File: config.mk
export PLATFORM = ihp-sg13g2
export DESIGN_NAME = stack_reader
export DESIGN_NICKNAME = d
export VERILOG_FILES = /design/src/rtl/stack_reader.sv
export SDC_FILE = /design/constraint.sdc
export NUM_CORES = 1
export LEC_CHECK = 0
export ABC_AREA = 0
export BUFFER_PORTS_ARGS = -buffer_cell sg13g2_buf_2
export CAP_MARGIN = 15
export CORE_MARGIN = 25
export CORE_UTILIZATION = 40
export CTS_BUF_LIST = sg13g2_buf_16
export DETAILED_ROUTE_END_ITERATION = 16
export PLACE_DENSITY = 0.66
export SETUP_SLACK_MARGIN = 0.02
export SYNTH_ARGS = -nofsm -noshare
export SYNTH_HDL_FRONTEND = slang
export SYNTH_SLANG_ARGS = --single-unit
File: constraint.sdc
create_clock -name clk -period 2.7 [get_ports clk]
set_input_delay 0.27 -clock clk [delete_from_list [all_inputs] [get_ports clk]]
set_output_delay 0.27 -clock clk [all_outputs]
set_load 0.05 [all_outputs]
File: src/rtl/stack_reader.sv
// Drains the byte stack on a start request, sending each popped byte
// (LIFO order) as an 8N1 frame on txd with BIT_CYCLES clocks per bit.
module stack_reader #(
    parameter int BIT_CYCLES = 4
) (
    input  logic       clk,
    input  logic       reset,
    input  logic       start_btn,
    input  logic [7:0] stk_dout,
    input  logic       stk_empty,
    output logic       pop,
    output logic       txd,
    output logic       busy,
    output logic       done,
    output logic [3:0] nread
);

    localparam logic [2:0] S_IDLE  = 3'd0;
    localparam logic [2:0] S_CHECK = 3'd1;
    localparam logic [2:0] S_START = 3'd2;
    localparam logic [2:0] S_DATA  = 3'd3;
    localparam logic [2:0] S_STOP  = 3'd4;
    localparam logic [2:0] S_DONE  = 3'd5;

    localparam logic [7:0] BIT_LAST = 8'(BIT_CYCLES - 1);

    logic [2:0] state;
    logic       start_prev;
    logic [7:0] shreg;
    logic [7:0] bit_timer;
    logic [2:0] bit_idx;
    logic       start_pulse;
    logic       bit_end;

    assign start_pulse = start_btn & ~start_prev;
    assign bit_end     = (bit_timer == 8'd0);

    // Pop is gated by the live empty flag so it can never fire on an empty stack.
    assign pop  = (state == S_CHECK) && !stk_empty;
    assign busy = (state != S_IDLE);
    assign done = (state == S_DONE);

    // NOTE: all state moves on the falling edge; non-blocking assignments keep
    // every register reading pre-edge values regardless of statement order.
    always_ff @(negedge clk) begin
        if (!reset) begin
            state      <= S_IDLE;
            start_prev <= 1'b0;
            shreg      <= 8'd0;
            bit_timer  <= 8'd0;
            bit_idx    <= 3'd0;
            txd        <= 1'b1;
            nread      <= 4'd0;
        end else begin
            start_prev <= start_btn;
            case (state)
                S_IDLE: begin
                    if (start_pulse) begin
                        state <= S_CHECK;
                        nread <= 4'd0;
                    end
                end
                S_CHECK: begin
                    if (stk_empty) begin
                        state <= S_DONE;
                    end else begin
                        shreg     <= stk_dout;
                        bit_timer <= BIT_LAST;
                        txd       <= 1'b0;
                        state     <= S_START;
                    end
                end
                S_START: begin
                    if (bit_end) begin
                        bit_timer <= BIT_LAST;
                        bit_idx   <= 3'd0;
                        txd       <= shreg[0];
                        state     <= S_DATA;
                    end else begin
                        bit_timer <= bit_timer - 8'd1;
                    end
                end
                S_DATA: begin
                    if (bit_end) begin
                        bit_timer <= BIT_LAST;
                        if (bit_idx == 3'd7) begin
                            txd   <= 1'b1;
                            state <= S_STOP;
                        end else begin
                            // shreg[1] is the next bit to appear once shreg shifts down.
                            bit_idx <= bit_idx + 3'd1;
                            shreg   <= {1'b0, shreg[7:1]};
                            txd     <= shreg[1];
                        end
                    end else begin
                        bit_timer <= bit_timer - 8'd1;
                    end
                end
                S_STOP: begin
                    if (bit_end) begin
                        if (nread != 4'd8) begin
                            nread <= nread + 4'd1;
                        end
                        state <= S_CHECK;
                    end else begin
                        bit_timer <= bit_timer - 8'd1;
                    end
                end
                S_DONE: begin
                    state <= S_IDLE;
                end
                default: begin
                    state <= S_IDLE;
                    txd   <= 1'b1;
                end
            endcase
        end
    end

endmodule

==> results of run 1 <==
worst max-delay path by stage:
stage	end	slack [ns]	start
2_1_floorplan	done	0.19	state[2]
3_3_place_gp	shreg[7]	0.16	stk_empty
3_5_place_dp	shreg[7]	0.11	stk_empty
4_1_cts	pop	0.06	state[0]
5_1_grt	pop	0.05	state[0]
6_report	pop	0.14	state[2]
what timing repair did:
action,4_1_cts,5_1_grt
resized for setup,0,2
setup buffers,0,0
endpoints found under the setup margin,0,1
cells in the final DEF (no fill, tap or decap), drive strengths merged:
master and n:
mux2 9, nor3 4, dfrbpq 28, a21o 3, tiehi 28, nor2 13, nand3b 3, inv 40
o21ai 17, or3 3, a221oi 4, nand3 3, nor2b 6, xnor2 2, a22oi 2, and2 5
nand2b 17, nor4 4, nand2 21, a21oi 25, nand4 4, or2 2, or4 1, buf 34
registers in the layout (all words and copies together) (netlist names):
| register | cells |
|---|---|
| bit_idx | 3 |
| bit_timer | 8 |
| nread | 4 |
| shreg | 8 |
| start_prev | 1 |
| state | 3 |
| txd | 1 |
power groups by stage:
stage,registers (mW),logic [mW],clock network (mW)
after CTS,0.686,0.393,0.481
final,0.686,0.398,0.477
after global placement,0.688,0.391,0.0457
after floorplan,0.680,0.330,0.0457
after global routing,0.692,0.445,0.520
after detailed placement,0.689,0.391,0.0457
metal layers:
metal / track usage (%) / part of all wire [%] / up-vias
Metal2: 9.96 / 56 / 656
Metal1: - / - / 840
Metal4: 0 / 1.4 / 0
Metal5: 0 / 0 / -
Metal3: 6.38 / 42 / 17
cell families after synthesis:
family	after synthesis
buf+inv	21
compound gates	51
xor+xnor	2
other cells	1
simple gates	86
flops	28
mux	9
area by class of cell:
type | instances | share of cell area [%]
clock buffers | 5 | 6.07
clock inverters | 28 | 4.08
inverters | 12 | 1.75
multi-input cells | 148 | 39.4
flip-flops and latches | 28 | 36.7
tie cells | 28 | 5.43
repair buffers | 29 | 6.55
metrics by stage:
step                      hold WS [ns]  util (%)
after floorplan                  0.252         -
after global placement           0.266      46.7
after detailed placement         0.269      46.7
after CTS                        0.276      51.9
after global routing             0.310      52.0
final                            0.273      52.0
worst reg2reg max path: cells and delay by family, from the launching register on:
| family | cells | stage delay (ns) |
|---|---|---|
| AO/OA/AOI/OAI | 2 | 0.26 |
| flip-flops | 1 | 0.22 |
| AND/OR/NAND/NOR | 3 | 0.57 |
| buffers and inverters | 2 | 0.35 |
==> metrics.md, run 1 <==
| Metric | Value |
|---|---|
| Status | `complete, no violations` |
| Count leader, synth | `dfrbpq_1` |
| Worst min path class | `reg -> reg` |
| GRT Util Overall | `~4.0%` |
| Post-synth top cells | `dfrbpq_1 (28), a21oi_1 (25), nand2_1 (21)` |
| Setup ws final | `0.137 ns` |
| Crit-path cells | `nor2_1 -> nand2_2 -> inv_1 -> buf_2` |
| Critical path fanouts, max | `6` |
| Later-pin clock latency in the skew report | `approximately 0.18 ns` |
| Top FF cell, synth | `dfrbpq_1` |
| Comb pwr share | `about a quarter` |
| Antenna Nets Post-Route | `0` |
| Levels on crit path | `4` |
| Worst r2r path cells | `7` |
| Die area | `18700 µm²` |
| Ports | `20` |
| Clock skew | `between 0.009 and 0.01 ns` |
| Maximum root-to-sink buffer count | `2` |
| Hold path depth | `2` |
| Crit path kind | `reg -> out` |
| PortBufs | `19` |
| HPWL Detailed | `4070 µm` |
| Max_cap viols | `0` |
| Reg-to-Reg Start | `bit_timer[0]` |
| Nature of the critical path startpoint | `flip-flop` |
| Syn Area/Cell | `15.3 µm²` |
| FF-to-FF End | `shreg[7]` |
| Share of cells above drive strength 1 | `a little over a tenth` |
| Req. time, crit path | `roughly 2.4 ns` |
| TAP cells | `0` |
| # hold bufs at CTS | `0` |
| Sw Ratio | `28.7%` |
| Area grow syn2layout | `23.7%` |
| Nets | `292` |
| Metal3 wire length | `2310 µm` |
| Vias in the first global route | `1559` |
| Grt total ovfl | `0` |
| Core outline area | `7190 µm²` |
| R2R setup slack | `1.17 ns` |
| WL Metal2 | `3090 µm` |
| Simple-Gate Fraction of Synth Area | `25.7%` |
| Post-synth cell types | `30` |
| Power Internal | `1.11 mW` |
| Root Driver | `buf_16` |
| Post-Syn Area | `3020 µm²` |
| Pin slew with the least headroom to its limit | `0.293 ns` |
| Vias | `1513` |
| Pwr Total | `1.56 mW` |
| Post-synthesis mux area share | `5.40%` |
| Yosys top cell by area | `dfrbpq_1` |
| Switch Pwr | `0.448 mW` |
| Seq pwr share | `43.9%` |
| Starting Density | `42.1%` |
| CP top delay family | `simple AND/OR/NAND/NOR gates` |
| DP Cell Count | `between 200 and 250` |
| Max VDD drop | `between 6 and 7 mV` |
| XOR/XNOR Fraction of Synth Area | `0.960%` |
| Wire per inst | `19.7 µm` |
| HP Start | `bit_timer[7]` |
| Chip Width | `between 100 and 150 µm` |
| Static leakage | `226 nW` |
| Row cnt | `22` |
| CTS HTree Levels | `2` |
| Fin. Hold Viols | `0` |
| Buf/Inv on CP | `2` |
| Routed vias/inst | `5.44` |
| CTS buffer count | `5` |
| Filler cells | `455` |
| First-pass iteration count of the detailed router | `4` |
| Final setup viols | `0` |
| Initial antenna violation count | `0` |
| Synth Register Bits | `28` |
| DRC viols | `0` |
| Design area | `3740 µm²` |
| Setup TNS | `0 ns` |
| Fin cells | `278` |
| Combinational family with the most area after synthesis | `simple AND/OR/NAND/NOR gates` |
| Initial drt markers | `78` |
| Worst Path Arrival | `around 2.3 ns` |
| Final GP Congestion | `around 0.46` |
| Max-fanout violation count | `0` |
| Pin count of the biggest net entering global routing | `9` |
| RSZ-0062 raised after global routing | `no` |
| Largest stage delay on the critical path | `0.21 ns` |
| Ys Warns | `1` |
| First-pass GRT wire length | `around 9000 µm` |
| Register Area | `roughly 1400 µm²` |
| Crit path max-delay cell type | `dfrbpq_1` |
| Power Density | `roughly 420 nW/µm²` |
| Drt total wl | `5480 µm` |
| Post-synthesis compound-gate area fraction | `between 15 and 20%` |
| CTS sink cnt | `28` |
| Max_slew headroom | `88.3%` |
| Antenna cells | `0` |
| Detailed-routed wire length on Metal4 | `76 µm` |
| Slew Viols, Final | `0` |
| Clock group share of total power | `30.6%` |
| Die Height | `137 µm` |
| Syn Inst Count | `198` |
| Multi-input logic area | `1480 µm²` |
| Critical Path End Type | `output port` |
| Pre-CTS setup slack | `0.106 ns` |
| Post-synth top area share | `45.4%` |
| Seq/Total Area, Yosys | `45.4%` |
| Top cells by area, synth | `dfrbpq_1 (45%), a21oi_1 (7.5%), mux2_1 (5.4%)` |
| Dpl cell area | `around 3400 µm²` |
| Worst Hold End | `bit_timer[7]` |
| CTS tree | `built` |
| CTS clk-pin slew, worst paths | `0.03 ns` |
Power figures use the tool's default switching activity.
==> inputs of run 2 (changes only) <==
--- a/config.mk
+++ b/config.mk
@@ -12,6 +12,7 @@
 export CORE_UTILIZATION = 40
 export CTS_BUF_LIST = sg13g2_buf_16
 export DETAILED_ROUTE_END_ITERATION = 16
+export MAX_ROUTING_LAYER = Metal4
 export PLACE_DENSITY = 0.66
 export SETUP_SLACK_MARGIN = 0.02
 export SYNTH_ARGS = -nofsm -noshare
==> run 2 against run 1 <==
Clock power barely moved. Cell area did not move. Routed wire length fell by 0.42%. Via count barely moved. Core utilization did not move. Die area did not move. Combinational power barely moved. Non-clock buffer count did not move. Clock skew barely moved. Worst hold slack improved by 0.00075 ns. Setup slack got worse by 0.0086 ns. Sequential power barely moved.
==> metrics.md, run 2 (same netlist as run 1, synthesis figures left out) <==
| Metric | Value |
|---|---|
| Chip Width | `137 µm (unchanged)` |
| Power Internal | `1.11 mW (about the same)` |
| Post-CTS Repair Setup Buffers | `0 (unchanged)` |
| Max_slew headroom | `88.5% (+0.19 points)` |
| Final setup viols | `0 (unchanged)` |
| Filler cells | `455 (unchanged)` |
| Detailed-routed wire length on Metal4 | `150 µm (+97%)` |
| CTS sink cnt | `28 (unchanged)` |
| CTS buffer count | `5 (unchanged)` |
| Pre-CTS setup slack | `0.106 ns (unchanged)` |
| Vias | `1514 (+0.066%)` |
| Wire per inst | `19.6 µm (-0.42%)` |
| Req. time, crit path | `2.43 ns (about the same)` |
| Static leakage | `226 nW (unchanged)` |
| Vias in the first global route | `1576 (+1.1%)` |
| Metal3 wire length | `2290 µm (-0.99%)` |
| Top flop regs | `bit_timer (8), shreg (8), nread (4)` |
| Routed vias/inst | `5.45 (about the same)` |
| Maximum root-to-sink buffer count | `2 (unchanged)` |
| Hold WS | `0.273 ns (+0.000749 ns)` |
| TAP cells | `0 (unchanged)` |
| Nature of the critical path startpoint | `flip-flop` |
| Final GP Congestion | `0.558 (+22%)` |
| Die area | `18700 µm² (unchanged)` |
| CTS tree | `built` |
| Root Driver | `buf_16` |
| Register Area | `1370 µm² (unchanged)` |
| Drt total wl | `5450 µm (-0.42%)` |
| Setup ws final | `0.129 ns (-0.00859 ns)` |
| Share of cells above drive strength 1 | `10.8% (unchanged)` |
| Max VDD drop | `6.52 mV (-0.44%)` |
| Sw Ratio | `28.6% (-0.089 points)` |
| Die Height | `137 µm (unchanged)` |
| CTS clk-pin slew, worst paths | `0.02 ns (about the same)` |
| Max_cap viols | `0 (unchanged)` |
| Crit path kind | `reg -> out` |
| First-pass iteration count of the detailed router | `4 (unchanged)` |
| Worst min path class | `reg -> reg` |
| WL Metal2 | `3010 µm (-2.4%)` |
| Commonest non-fill, non-tap cell in the layout | `inv_1` |
| Clock group share of total power | `30.5% (about the same)` |
| Seq pwr share | `44.0% (about the same)` |
| Pin slew with the least headroom to its limit | `0.288 ns (-0.00464 ns)` |
| Comb pwr share | `25.5% (about the same)` |
| Setup TNS | `0 ns (unchanged)` |
| Multi-input logic area | `1480 µm² (unchanged)` |
| Antenna cells | `0 (unchanged)` |
| Critical Path End Type | `output port` |
| RSZ-0062 raised after global routing | `no` |
| Slew Viols, Final | `0 (unchanged)` |
| Commonest non-fill, non-tap cells in the layout | `inv_1 (40), dfrbpq_1 (28), tiehi (28)` |
| Area grow syn2layout | `23.7% (unchanged)` |
| CTS HTree Levels | `2 (unchanged)` |
| Starting Density | `42.1% (unchanged)` |
| Clock skew | `0.00928 ns (+0.0000724 ns)` |
| First-pass GRT wire length | `8990 µm (+0.23%)` |
| Critical path fanouts, max | `8 (+2)` |
| Antenna Nets Post-Route | `0 (unchanged)` |
| Worst Path Arrival | `2.30 ns (about the same)` |
| Grt total ovfl | `0 (unchanged)` |
| GRT Util Overall | `5.53% (+1.5 points)` |
| Fin. Hold Viols | `0 (unchanged)` |
| Nets | `292 (unchanged)` |
| Ports | `20 (unchanged)` |
| Power Density | `417 nW/µm² (-0.12%)` |
| Initial antenna violation count | `0 (unchanged)` |
| DRC viols | `0 (unchanged)` |
| HPWL Detailed | `4070 µm (unchanged)` |
| # hold bufs at CTS | `0 (unchanged)` |
| Pwr Total | `1.56 mW (-0.12%)` |
| Status | `complete, no violations` |
| Later-pin clock latency in the skew report | `0.18 ns (about the same)` |
| Switch Pwr | `0.446 mW (-0.44%)` |
| Core outline area | `7190 µm² (unchanged)` |
| Row cnt | `22 (unchanged)` |
| Pin count of the biggest net entering global routing | `9 (unchanged)` |
| Initial drt markers | `88 (+13%)` |
| PortBufs | `19 (unchanged)` |
| Max-fanout violation count | `0 (unchanged)` |
==> run 2: worst paths after layout <==
kind / from / end / slack [ns] / depth (start not counted)
worst max-delay path: state[0] / done / 0.13 / 3
worst min-delay path: bit_timer[7] / bit_timer[7] / 0.27 / 2
worst max register to register: bit_timer[0] / shreg[7] / 1.18 / 7
worst min register to register: bit_timer[7] / bit_timer[7] / 0.27 / 2
==> run 2: routing by layer <==
layer	vias to the layer above	GRT usage (%)	part of all wire, %
Metal1	840	-	-
Metal2	643	9.96	55
Metal3	31	6.38	42
Metal4	0	0	2.8
Metal5	-	-	0
==> run 2: through the flow <==
stage          cell area [µm²]  utilization [%]  cells
3_5_place_dp              3360             46.7    246
3_3_place_gp              3360             46.7    246
2_1_floorplan             3220                -    225
4_1_cts                   3730             51.9    278
5_1_grt                   3740             52.0    278
6_report                  3740             52.0    278
==> run 2: cell type report <==
class | count | share of cell area (%)
Clock buffer | 5 | 6.07
Tie cell | 28 | 5.43
Sequential cell | 28 | 36.7
Timing Repair Buffer | 29 | 6.55
Inverter | 12 | 1.75
Multi-Input combinational cell | 148 | 39.4
Clock inverter | 28 | 4.08
==> run 2: worst max-delay path: stages, from the launching register on <==
cell	delay (ns)
dfrbpq_1	0.24
inv_1	0.16
nor3_1	0.18
buf_2	0.20
==> run 2: what timing repair did <==
action                     CTS  global route
setup endpoints to repair    0             1
gates resized for setup      0             2
hold endpoints to repair     0             0
==> run 2: power by group through the flow <==
| stage | registers [mW] | clock network [mW] | logic [mW] |
|---|---|---|---|
| 3_5_place_dp | 0.689 | 0.0457 | 0.391 |
| 3_3_place_gp | 0.688 | 0.0457 | 0.391 |
| 4_1_cts | 0.686 | 0.481 | 0.393 |
| 2_1_floorplan | 0.680 | 0.0457 | 0.330 |
| 6_report | 0.686 | 0.476 | 0.398 |
| 5_1_grt | 0.692 | 0.521 | 0.445 |
